File: config.mk
export PLATFORM = asap7
export DESIGN_NAME = sync_fifo
export DESIGN_NICKNAME = d
export VERILOG_FILES = /design/src/rtl/sync_fifo.sv
export SDC_FILE = /design/constraint.sdc
export NUM_CORES = 1
export LEC_CHECK = 0
export BUFFER_PORTS_ARGS = -buffer_cell BUFx2_ASAP7_75t_R
export CORE_MARGIN = 0.5
export CORE_UTILIZATION = 55
export CORNER = BC
export CTS_BUF_LIST = BUFx16f_ASAP7_75t_R
export CTS_CLUSTER_SIZE = 24
export DETAILED_ROUTE_END_ITERATION = 7
export GPL_ROUTABILITY_DRIVEN = 0
export GPL_TIMING_DRIVEN = 1
export PLACE_DENSITY = 0.8
export REMOVE_ABC_BUFFERS = 1
export SLEW_MARGIN = 40
export SYNTH_ARGS = -nofsm -noshare
export SYNTH_HDL_FRONTEND = slang
export SYNTH_SLANG_ARGS = --single-unit
File: constraint.sdc
# times in ps, capacitances in fF
create_clock -name clk -period 189 [get_ports clk]
set_input_delay 37.8 -clock clk [delete_from_list [all_inputs] [get_ports clk]]
set_output_delay 37.8 -clock clk [all_outputs]
set_load 0.5 [all_outputs]
File: src/rtl/sync_fifo.sv
// sync_fifo: single-clock first-word-fall-through FIFO with occupancy-decoded flags.
// Define SYNC_FIFO_CHECK_EN to report overflow/underflow attempts with a cycle stamp.
module sync_fifo #(
  parameter int NUM_SLOTS     = 4,
  parameter int LOG_NUM_SLOTS = 2,
  parameter int DATA_WIDTH    = 8
) (
  input  logic                  clk,
  input  logic                  rst,
  input  logic [DATA_WIDTH-1:0] data_write,
  input  logic                  write,
  output logic                  full,
  output logic                  almost_full,
  output logic [DATA_WIDTH-1:0] data_read,
  input  logic                  next_read,
  output logic                  empty
);
  localparam logic [LOG_NUM_SLOTS-1:0] PTR_ONE  = 1;
  localparam logic [LOG_NUM_SLOTS:0]   CNT_ONE  = 1;
  localparam logic [LOG_NUM_SLOTS:0]   CNT_FULL = (LOG_NUM_SLOTS+1)'(NUM_SLOTS);
  localparam logic [LOG_NUM_SLOTS:0]   CNT_AF   = (LOG_NUM_SLOTS+1)'(NUM_SLOTS - 1);
  logic [DATA_WIDTH-1:0]    mem_q [NUM_SLOTS];
  logic [LOG_NUM_SLOTS-1:0] wr_ptr_q, wr_ptr_d, rd_ptr_q, rd_ptr_d;
  logic [LOG_NUM_SLOTS:0]   count_q, count_d;
  logic                     do_write, do_read;
  assign full        = count_q == CNT_FULL;
  assign almost_full = count_q == CNT_AF;
  assign empty       = count_q == '0;
  assign data_read   = empty ? '0 : mem_q[rd_ptr_q];
  assign do_write    = write & ~full;
  assign do_read     = next_read & ~empty;
  always_comb begin
    wr_ptr_d = do_write ? wr_ptr_q + PTR_ONE : wr_ptr_q;
    rd_ptr_d = do_read ? rd_ptr_q + PTR_ONE : rd_ptr_q;
    count_d  = (do_write && !do_read) ? count_q + CNT_ONE :
               (do_read && !do_write) ? count_q - CNT_ONE : count_q;
  end
  always_ff @(posedge clk) begin
    if (!rst) begin
      wr_ptr_q <= '0;
      rd_ptr_q <= '0;
      count_q  <= '0;
    end else begin
      wr_ptr_q <= wr_ptr_d;
      rd_ptr_q <= rd_ptr_d;
      count_q  <= count_d;
    end
  end
  // Storage is deliberately not reset; data_read masks stale words while empty.
  always_ff @(posedge clk) begin
    if (rst && do_write) mem_q[wr_ptr_q] <= data_write;
  end
`ifdef SYNC_FIFO_CHECK_EN
  logic [15:0] cyc_q;
  always_ff @(posedge clk) begin
    if (!rst) cyc_q <= '0;
    else begin
      cyc_q <= cyc_q + 16'd1;
      if (write && full) $display("FIFO: cycle %d, overflow", cyc_q);
      if (next_read && empty) $display("FIFO: cycle %d, underflow", cyc_q);
    end
  end
`endif
endmodule

# Word level (Yosys, flattened, before mapping)
# Memory sizes are Yosys's and may differ from the RTL's. A register that Yosys moved wholly into a read port is not among the register bits.
# Cells that the tools add are included.
dict set report word_totals {
  reg_bits 7
  ramBits 32
  inputBits 12
  out_inout_bits 11
  word_cells 28
  memories 1
}
# name words word_bits read_ports rd_ports_with_merged_regs write_ports line
set memory_table {}
lappend memory_table {mem_q 4 8 1 1 1 22} ;# logic [DATA_WIDTH-1:0] mem_q [NUM_SLOTS];
dict set report op_classes {
  add_sub_neg 4
  eq_ne 2
  muxes 7
  bitwise 4
  n_reduce_logical 7
}
# cell n
set ops {}
lappend ops {{$mux W8} 1}
lappend ops {{$mux W3} 2}
lappend ops {{$add A2 B1 Y2 const B} 2}
lappend ops {{$mux W2} 2}
lappend ops {{$add A3 B1 Y3 const B} 1}
lappend ops {{$eq A3 B2 Y1 const B} 1}
lappend ops {{$eq A3 B3 Y1 const B} 1}
lappend ops {{$logic_and A1 B1 Y1} 3}
lappend ops {{$logic_not A3 Y1} 1}
lappend ops {{$sub A3 B1 Y3 const B} 1}
lappend ops {{$and A1 B1 Y1} 2}
lappend ops {{$logic_not A1 Y1} 2}
lappend ops {{$mux W1} 2}
lappend ops {{$not A1 Y1} 2}
lappend ops {{$reduce_bool A2 Y1} 1}

# Longest topological paths before layout
# Gate-level depths: netlist of the first run.
dict set report depth {
  ltp_word 7
  mapped_depth 7
}

# Worst setup path after synthesis of the first run
# OpenSTA, ideal clock, no wires.
dict set report synth_path {
  path_type {register -> register}
  startpoint {reg count_q[0]}
  endpoint {reg (tool-made name)}
  setup_ps 15.0
  arrival_time_ps 154.4
  setup_slack_ps 19.6
  path_stages_with_launch 7
  cell_sequence {DFFHQNx1 -> BUFx16f -> NAND3x2 -> INVx3 -> OR3x1 -> XOR2x2 -> AND2x4}
}
# item line
set synth_rtl {}
lappend synth_rtl {{start: declaration} 24} ;# logic [LOG_NUM_SLOTS:0] count_q, count_d;
lappend synth_rtl {{start signal: assignment} 46} ;# count_q <= count_d;

==> results.py, run 1 <==
metrics = {
    "pwr": {
        "p_per_area_nw_per_um2": 33400,
        "p_total_mw": 1.17,
        "ir_drop_mv": 8.40,
        "leakagePower_nw": 23.2,
    },
    "final_layout": {
        "num_antenna_cells": 0,
        "n_fill_cell": 284,
        "multi_input_comb_area_um2": 14.8,
        "syn_to_final_growth_pct": 17.0,
        "drive_gt1_share_pct": 43.1,
        "regArea_um2": 12.0,
        "final_nets": 278,
        "final_cells": 321,
    },
    "detailed_routing": {
        "drtAntennaViolNets": 0,
        "wl_m2_um": 197,
        "totalWireLength_um": 505,
        "drc_errors": 0,
        "vias_per_cell": 6.44,
        "vias": 2067,
        "wl_m4_um": 38,
        "drt_iter0_drc": 11,
        "wl_m3_um": 258,
        "drtPass1Iterations": 2,
        "wl_per_cell_um": 1.57,
    },
    "floorplan": {
        "die_height_um": 8.36,
        "core_um2": 53.1,
        "fp-row-count": 27,
        "io_pins": 23,
        "die_w_um": 8.36,
        "dieArea_um2": 70.0,
        "start_util_pct": 56.1,
    },
    "sta": {
        "drv_slew": 0,
        "hold_viol_final": 0,
        "timing.final.ws_setup_ps": -12.1,
        "clock_skew_ps": 1.75,
        "rsz0062_at_grt": "yes",
        "max_freq_mhz": 4970,
        "setup_viol": 8,
        "timing.final.crit_share_pct": 106,
        "relSlewSlack_pct": 83.9,
        "min_period_ps": 201,
        "worstMarginPinSlew_ps": 51.5,
    },
    "synthesis": {
        "ys_seq_area_share_pct": 40.1,
        "syn_inst": 233,
        "syn_area_um2": 29.8,
        "synth_seq_cells": 41,
        "yosysWarnings": 1,
        "avgSynthCellArea_um2": 0.128,
        "synth_cell_type_count": 27,
    },
    "clocking": {
        "cts_tree": "built",
        "cts_buffers": 5,
        "cts_max_level": 2,
        "cts-root-buf": "BUFx16f",
        "worstSkewPairLatency_ps": 31,
        "clock_path_buffers": 2,
        "path_clk_slew_ps": 8,
        "cts_sinks": 41,
    },
    "run_status": {
        "status": "finished with violations",
        "violations": "negative setup slack",
    },
    "grt": {
        "grt_max_degree": 33,
        "grt_pass1_vias": 1880,
        "grt_pass1_wl_um": 804,
        "grt_overflow_total": 0,
        "track_usage_pct": 9.41,
    },
    "placement": {
        "hpwl_um": 341,
        "port_buffers": 22,
        "place_inst": 309,
    },
    "worst_hold_path": {
        "hold_path_class": "in2reg",
    },
    "worst_setup_path": {
        "endpoint_kind": "output pin",
        "startpoint_type": "flop",
        "crit_required_ps": 151,
        "arrival_ps": 163,
        "cp_max_fo": 16,
        "critPathKind": "reg2out",
    },
    "job": {
        "max_cap_violations": 0,
    },
}
==> power by group <==
part	leakage, nW	total, mW	switching [mW]	internal (mW)
logic	15.0	0.282	0.117	0.164
clock network	1.73	0.380	0.134	0.246
registers	6.56	0.505	0.0433	0.462
==> routing by layer <==
metal	vias up	global-route usage, %	part of all wire (%)
M1	841	-	-
M2	1100	21.2	39
M3	107	19.3	51
M4	19	2.49	7.5
M5	0	2.54	2.2
M6	0	0	0
M7	-	0	0
==> layout by cell type (no fill, tap or decap), drive strengths merged <==
cell	netlist	routed
AND2	7	7
AND3	30	30
AND4	1	1
AO21	24	24
AO211	1	1
AOI22	1	1
BUF	13	44
DFFHQN	41	41
INV	33	36
NAND2	31	31
NAND3	1	1
NOR3	1	1
OA21	20	20
OA211	18	18
OAI21	3	3
OR2	1	1
OR3	3	3
XNOR2	3	3
XOR2	1	1
==> worst max-delay path, cell delays in order (launching register included) <==
cell,delay (ps)
DFFHQNx1,41
BUFx10,25
NAND2x1,8
OA211x2,27
OA21x2,17
BUFx2,13
==> registers in the layout, indices dropped and copies added, names as in the netlist, named ones only <==
signal    count
mem_q        32
count_q       3
rd_ptr_q      2
wr_ptr_q      2
==> synth_stat cells (all sizes together) <==
master	n	area share (%)
AND2	7	2.2
AND3	30	8.8
AND4	1	0.34
AO21	24	7.5
AO211	1	0.78
AOI22	1	0.49
BUF	13	5.4
DFFHQN	41	40
INV	33	4.9
NAND2	31	9.5
NAND3	1	0.98
NOR3	1	0.54
OA21	20	6.8
OA211	18	7.0
OAI21	3	1.2
OR2	1	0.29
OR3	3	0.88
XNOR2	3	1.6
XOR2	1	0.54
==> cell type report <==
| type | instances | area share, % |
|---|---|---|
| Sequential cell | 41 | 34.4 |
| Clock buffer | 5 | 4.60 |
| Timing Repair Buffer | 39 | 9.24 |
| Tap cell | 54 | 4.51 |
| Multi-Input combinational cell | 146 | 42.5 |
| Inverter | 33 | 4.22 |
| Clock inverter | 3 | 0.501 |
==> path summary, 6_finish.rpt <==
kind	cells past startpoint	end	slack (ps)	start
setup / recovery	5	data_read[0]	-12	flop
hold / removal	3	wr_ptr_q[1]	25	rst
setup reg to reg	6	mem_q[2][7]	19	count_q[0]
hold reg to reg	2	mem_q[3][5]	45	mem_q[3][5]
==> metrics by stage <==
stage	setup TNS [ps]	worst slack, ps	hold WS, ps	utilization, %	instance area [um2]
after floorplan	-96.5	-12.1	37.3	-	28.2
after global placement	0	21.0	44.7	61.3	32.6
after detailed placement	0	20.0	44.8	61.3	32.6
after CTS	-63.7	-10.7	25.2	65.2	34.6
after global routing	-103	-15.8	24.7	65.7	34.9
final	-74.0	-12.1	25.2	65.7	34.9
==> logic make-up after synthesis <==
family / synth area share (%)
and+or+nand+nor: 23.6
AOI/OAI and AO/OA: 23.9
DFF: 40.1
xor gates and xnor gates: 2.15
buffers and inverters: 10.4
==> repair_timing <==
item | CTS | global route
resized for setup | 4 | 1
hold buffers | 0 | 0
setup buffers | 2 | 1
endpoints found under the setup margin | 9 | 9
cloned | 0 | 1
Note: power is estimated with default switching activity, not from simulation.
==> run 2: changes to the inputs <==
--- a/config.mk
+++ b/config.mk
@@ -7,14 +7,14 @@
 export LEC_CHECK = 0
 export BUFFER_PORTS_ARGS = -buffer_cell BUFx2_ASAP7_75t_R
 export CORE_MARGIN = 0.5
-export CORE_UTILIZATION = 55
+export CORE_UTILIZATION = 59
 export CORNER = BC
 export CTS_BUF_LIST = BUFx16f_ASAP7_75t_R
 export CTS_CLUSTER_SIZE = 24
 export DETAILED_ROUTE_END_ITERATION = 7
 export GPL_ROUTABILITY_DRIVEN = 0
 export GPL_TIMING_DRIVEN = 1
-export PLACE_DENSITY = 0.8
+export PLACE_DENSITY = 0.84
 export REMOVE_ABC_BUFFERS = 1
 export SLEW_MARGIN = 40
 export SYNTH_ARGS = -nofsm -noshare
==> run 2 against run 1 <==
Compared with the run above:
- the run still ends with negative setup slack unresolved
- sequential cell count unchanged
- sequential power hardly changed
- clock power barely moved
- cell count decreased by 1.6%
- final area is 0.96% lower
- hold slack about the same
- combinational power decreased by 2%
- register-to-register slack about the same
- wire length down 2.4%
==> results.py, run 2 (same netlist as run 1, synthesis figures left out) <==
metrics = {
    "worst_setup_path": {
        "arrival_ps": 163,
        "crit_slowest_cell": "DFFHQNx1",
        "critPathKind": "reg2out",
        "reg2reg_depth": 6,
        "worst-r2r-setup-slack_ps": 20,
        "endpoint_kind": "output pin",
        "cp_num_buf_inv": 2,
        "crit_required_ps": 151,
        "critical-path-max-stage-delay_ps": 38,
        "crit_family": "compound AO/OA/AOI/OAI gates",
        "startpoint_type": "flop",
        "cp_max_fo": 32,
        "path_cells": "BUFx10, NAND2x1, OA211x2, OA21x2, BUFx2",
        "r2r_start": "count_q[1]",
        "r2r_end": "mem_q[3][4]",
    },
    "final_layout": {
        "reg_top3": "mem_q x32, count_q x3",
        "largest_reg_flops": 32,
        "post-route-util_pct": 70.1,
        "final_nets": 275,
        "top_register": "mem_q",
        "syn_to_final_growth_pct": 15.8,
        "final_cells": 316,
        "final_common_cell": "DFFHQNx1",
        "num_antenna_cells": 0,
        "final_cell_mix": "DFFHQNx1 (38), INVx1 (32), AND3x1 (30)",
        "drive_gt1_share_pct": 42.4,
    },
    "worst_hold_path": {
        "hold_path_class": "in2reg",
        "hp-start": "data_write[6]",
        "holdPathStages": 2,
        "holdPathEnd": "mem_q[0][6]",
    },
    "floorplan": {
        "dieArea_um2": 65.8,
        "die_height_um": 8.11,
        "fp-row-count": 26,
        "die_w_um": 8.11,
        "start_util_pct": 60.5,
        "core_um2": 49.3,
        "io_pins": 23,
    },
    "grt": {
        "grt_pass1_vias": 1807,
        "grt_overflow_total": 0,
        "grt_max_degree": 33,
        "track_usage_pct": 9.68,
        "grt_pass1_wl_um": 803,
    },
    "pwr": {
        "switching_share_pct": 25.3,
        "pwr-share-clk_pct": 32.7,
        "p_per_area_nw_per_um2": 33700,
        "combPwrFrac_pct": 23.8,
        "leakagePower_nw": 22.9,
        "ir_drop_mv": 8.62,
        "seq_power_share_pct": 43.5,
        "p_sw_mw": 0.295,
        "p_int_mw": 0.869,
    },
    "detailed_routing": {
        "drc_errors": 0,
        "drtPass1Iterations": 4,
        "vias": 2030,
        "drtAntennaViolNets": 0,
        "totalWireLength_um": 493,
        "vias_per_cell": 6.42,
        "wl_per_cell_um": 1.56,
        "drt_iter0_drc": 59,
    },
    "sta": {
        "rsz0062_at_grt": "yes",
        "drv_slew": 0,
        "max_freq_mhz": 4980,
        "timing.final.crit_share_pct": 106,
        "setup_viol": 8,
        "min_period_ps": 201,
        "hold_viol_final": 0,
        "clock_skew_ps": 1.78,
        "timing.final.ws_setup_ps": -11.7,
        "worstMarginPinSlew_ps": 51.6,
        "relSlewSlack_pct": 83.9,
    },
    "run_status": {
        "status": "finished with violations",
        "violations": "negative setup slack",
    },
    "clocking": {
        "path_clk_slew_ps": 9,
        "cts_buffers": 5,
        "cts_sinks": 41,
        "hold_buffers": 0,
        "cts_max_level": 2,
        "clock_path_buffers": 2,
        "cts-root-buf": "BUFx16f",
        "worstSkewPairLatency_ps": 31,
        "cts_tree": "built",
    },
    "placement": {
        "port_buffers": 22,
        "hpwl_um": 338,
        "pre_cts_slack_ps": 21.4,
        "place_inst": 306,
    },
    "job": {
        "max_cap_violations": 0,
    },
}
-- run 2: metrics by stage --
stage / area [um2] / setup TNS (ps) / total power, mW / hold WS [ps]
finish: 34.6 / -79.6 / 1.16 / 25.2
global route: 34.6 / -103 / 1.19 / 24.4
CTS: 34.4 / -66.3 / 1.16 / 25.3
detailed placement: 32.4 / 0 / 0.787 / 44.5
global placement: 32.4 / 0 / 0.783 / 44.5
floorplan: 28.2 / -96.5 / 0.733 / 37.3
-- run 2: repair_timing --
action / CTS / global route
pin swaps: 0 / 0
resized for setup: 5 / 1
endpoints found under the setup margin: 9 / 9
setup buffers: 0 / 2
-- run 2: routing by layer --
| layer | track usage (%) | routed length, um | part of all wire, % | up-vias |
|---|---|---|---|---|
| M2 | 21.6 | 194 | 39 | 1084 |
| M1 | - | - | - | 835 |
| M3 | 19.6 | 246 | 50 | 92 |
| M7 | 0 | 0 | 0 | - |
| M5 | 3.02 | 14 | 2.8 | 0 |
| M6 | 0 | 0 | 0 | 0 |
| M4 | 2.82 | 38 | 7.7 | 19 |
-- run 2: layout make-up --
cell class / instances / area, um2
multi-input cells: 146 / 14.8
inverters: 33 / 1.47
repair buffers: 36 / 3.00
flip-flops and latches: 41 / 12.0
well taps: 52 / 1.52
clock buffers: 5 / 1.60
fillers: 264 / 14.7
clock inverters: 3 / 0.175
-- run 2: power groups by stage --
| stage | Sequential [mW] | Clock, mW | Combinational (mW) |
|---|---|---|---|
| floorplan | 0.517 | 0 | 0.216 |
| global placement | 0.514 | 0 | 0.270 |
| detailed placement | 0.514 | 0 | 0.273 |
| CTS | 0.507 | 0.382 | 0.276 |
| global route | 0.510 | 0.392 | 0.289 |
| finish | 0.506 | 0.381 | 0.277 |
-- run 2: how the worst max path moves through the flow --
stage          startpoint  cells after the start            to
2_1_floorplan        flop                      2  data_read[0]
3_3_place_gp        write                      5   mem_q[1][7]
3_5_place_dp        write                      5   mem_q[1][1]
4_1_cts              flop                      5  data_read[7]
5_1_grt              flop                      5  data_read[7]
6_report             flop                      5  data_read[1]
-- run 2: worst register-to-register path, stage by stage, from the launching register on --
cell      delay (ps)
DFFHQNx2          48
BUFx3             19
NAND2x2           10
OA211x2           24
BUFx3             24
AND3x1            23
AO21x1            12
==> run 3: changes to the inputs <==
--- a/config.mk
+++ b/config.mk
@@ -7,14 +7,14 @@
 export LEC_CHECK = 0
 export BUFFER_PORTS_ARGS = -buffer_cell BUFx2_ASAP7_75t_R
 export CORE_MARGIN = 0.5
-export CORE_UTILIZATION = 59
+export CORE_UTILIZATION = 34
 export CORNER = BC
 export CTS_BUF_LIST = BUFx16f_ASAP7_75t_R
 export CTS_CLUSTER_SIZE = 24
 export DETAILED_ROUTE_END_ITERATION = 7
 export GPL_ROUTABILITY_DRIVEN = 0
 export GPL_TIMING_DRIVEN = 1
-export PLACE_DENSITY = 0.84
+export PLACE_DENSITY = 0.56
 export REMOVE_ABC_BUFFERS = 1
 export SLEW_MARGIN = 40
 export SYNTH_ARGS = -nofsm -noshare
==> run 3 against run 2 <==
Compared with the run above:
- final area up 2.1%
- largest cell class unchanged
- clock skew up 2.0 ps
- sequential power about the same
- wire length up 7.9%
- setup slack worse by 3.9 ps
- the run still ends with negative setup slack unresolved
==> results.py, run 3 (same netlist as run 1, synthesis figures left out) <==
metrics = {
    "sta": {
        "timing.final.crit_share_pct": 108,
        "setup_viol": 8,
        "timing.final.ws_setup_ps": -15.5,
        "drv_slew": 0,
        "finalSetupTns_ps": -98.6,
        "hold_viol_final": 0,
        "relSlewSlack_pct": 82.1,
        "clock_skew_ps": 3.75,
        "min_period_ps": 205,
        "max_freq_mhz": 4890,
        "worstMarginPinSlew_ps": 57.1,
        "rsz0062_at_grt": "yes",
    },
    "detailed_routing": {
        "wl_per_cell_um": 1.59,
        "drtPass1Iterations": 3,
        "vias_per_cell": 5.97,
        "drt_iter0_drc": 31,
        "drtAntennaViolNets": 0,
        "drc_errors": 0,
        "vias": 1995,
        "totalWireLength_um": 532,
    },
    "final_layout": {
        "final_common_cell": "DFFHQNx1",
        "largest_reg_flops": 32,
        "reg_top3": "mem_q x32, count_q x3",
        "top_register": "mem_q",
        "drive_gt1_share_pct": 43.2,
        "final_nets": 277,
        "num_antenna_cells": 0,
        "syn_to_final_growth_pct": 18.3,
        "final_cell_mix": "DFFHQNx1 (38), INVx1 (31), AND3x1 (30)",
    },
    "worst_setup_path": {
        "startpoint_type": "flop",
        "arrival_ps": 167,
        "crit_slowest_cell": "DFFHQNx1",
        "crit_required_ps": 151,
        "endpoint_kind": "output pin",
        "critPathKind": "reg2out",
        "cp_max_fo": 32,
        "path_cells": "BUFx10, NAND2x1, OA211x2, OA21x2, BUFx2",
        "critical-path-max-stage-delay_ps": 38,
    },
    "floorplan": {
        "io_pins": 23,
        "core_um2": 85.3,
        "start_util_pct": 35.0,
        "fp-row-count": 34,
        "die_w_um": 10.4,
        "die_height_um": 10.4,
        "dieArea_um2": 107,
    },
    "pwr": {
        "leakagePower_nw": 23.3,
        "p_per_area_nw_per_um2": 33200,
        "ir_drop_mv": 9.46,
        "p_total_mw": 1.17,
    },
    "grt": {
        "grt_pass1_vias": 1865,
        "grt_max_degree": 33,
        "grt_overflow_total": 0,
        "grt_pass1_wl_um": 869,
        "track_usage_pct": 6.33,
    },
    "run_status": {
        "status": "finished with violations",
        "violations": "negative setup slack",
    },
    "clocking": {
        "hold_buffers": 0,
        "cts_max_level": 2,
        "cts_tree": "built",
        "cts_buffers": 5,
        "worstSkewPairLatency_ps": 33,
        "cts-root-buf": "BUFx16f",
        "clock_path_buffers": 2,
        "path_clk_slew_ps": 9,
        "cts_sinks": 41,
    },
    "placement": {
        "pre_cts_slack_ps": 20.3,
        "hpwl_um": 360,
        "port_buffers": 22,
    },
    "job": {
        "max_cap_violations": 0,
    },
    "worst_hold_path": {
        "hold_path_class": "in2reg",
    },
}
run 3: changes by cell type in the layout (fill, tap and decap cells not counted), sizes merged:
cell	change
BUF	+2
run 3: area by class of cell:
cell class / instances / area, um2
clock buffer: 5 / 1.60
clock inverter: 3 / 0.219
fill: 447 / 50.0
inverter: 33 / 1.49
multi-input combinational: 146 / 14.8
sequential: 41 / 12.0
tap: 68 / 1.98
timing repair buffer: 38 / 3.21
run 3: report_power, final:
part           internal [mW]  switching, mW
registers              0.462         0.0434
clock network          0.248          0.141
logic                  0.163          0.115
run 3: path summary, 6_finish.rpt:
check / cells past startpoint / end / start / slack, ps
hold / removal: 3 / wr_ptr_q[1] / rst / 24
setup reg to reg: 6 / mem_q[3][2] / count_q[0] / 14
setup / recovery: 5 / data_read[4] / flop / -16
hold reg to reg: 2 / mem_q[3][1] / mem_q[3][1] / 45
run 3: metrics by stage:
step,hold WS [ps],std cells,utilization [%],instance area [um2]
3_3_place_gp,44.7,321,38.5,32.8
2_1_floorplan,37.3,220,-,28.2
4_1_cts,24.4,331,41.0,34.9
5_1_grt,24.2,334,41.4,35.3
3_5_place_dp,44.7,321,38.5,32.8
6_report,23.9,334,41.4,35.3
run 3: what timing repair did:
| action | CTS | global route |
|---|---|---|
| pin swaps | 0 | 0 |
| gates resized for setup | 4 | 4 |
| setup endpoints to repair | 10 | 10 |
| setup buffers | 2 | 3 |
run 3: critical path: cells and delay by family, from the launching register on:
| kind | cells | cell delay [ps] |
|---|---|---|
| AOI/OAI and AO/OA | 2 | 43 |
| buffers and inverters | 2 | 37 |
| DFF | 1 | 38 |
| and+or+nand+nor | 1 | 8 |
run 3: routing by layer:
layer | track usage, % | wire (um)
M3 | 12.5 | 258
M7 | 0 | 0
M5 | 1.55 | 8
M2 | 14.7 | 234
M4 | 1.98 | 31
M6 | 0 | 0
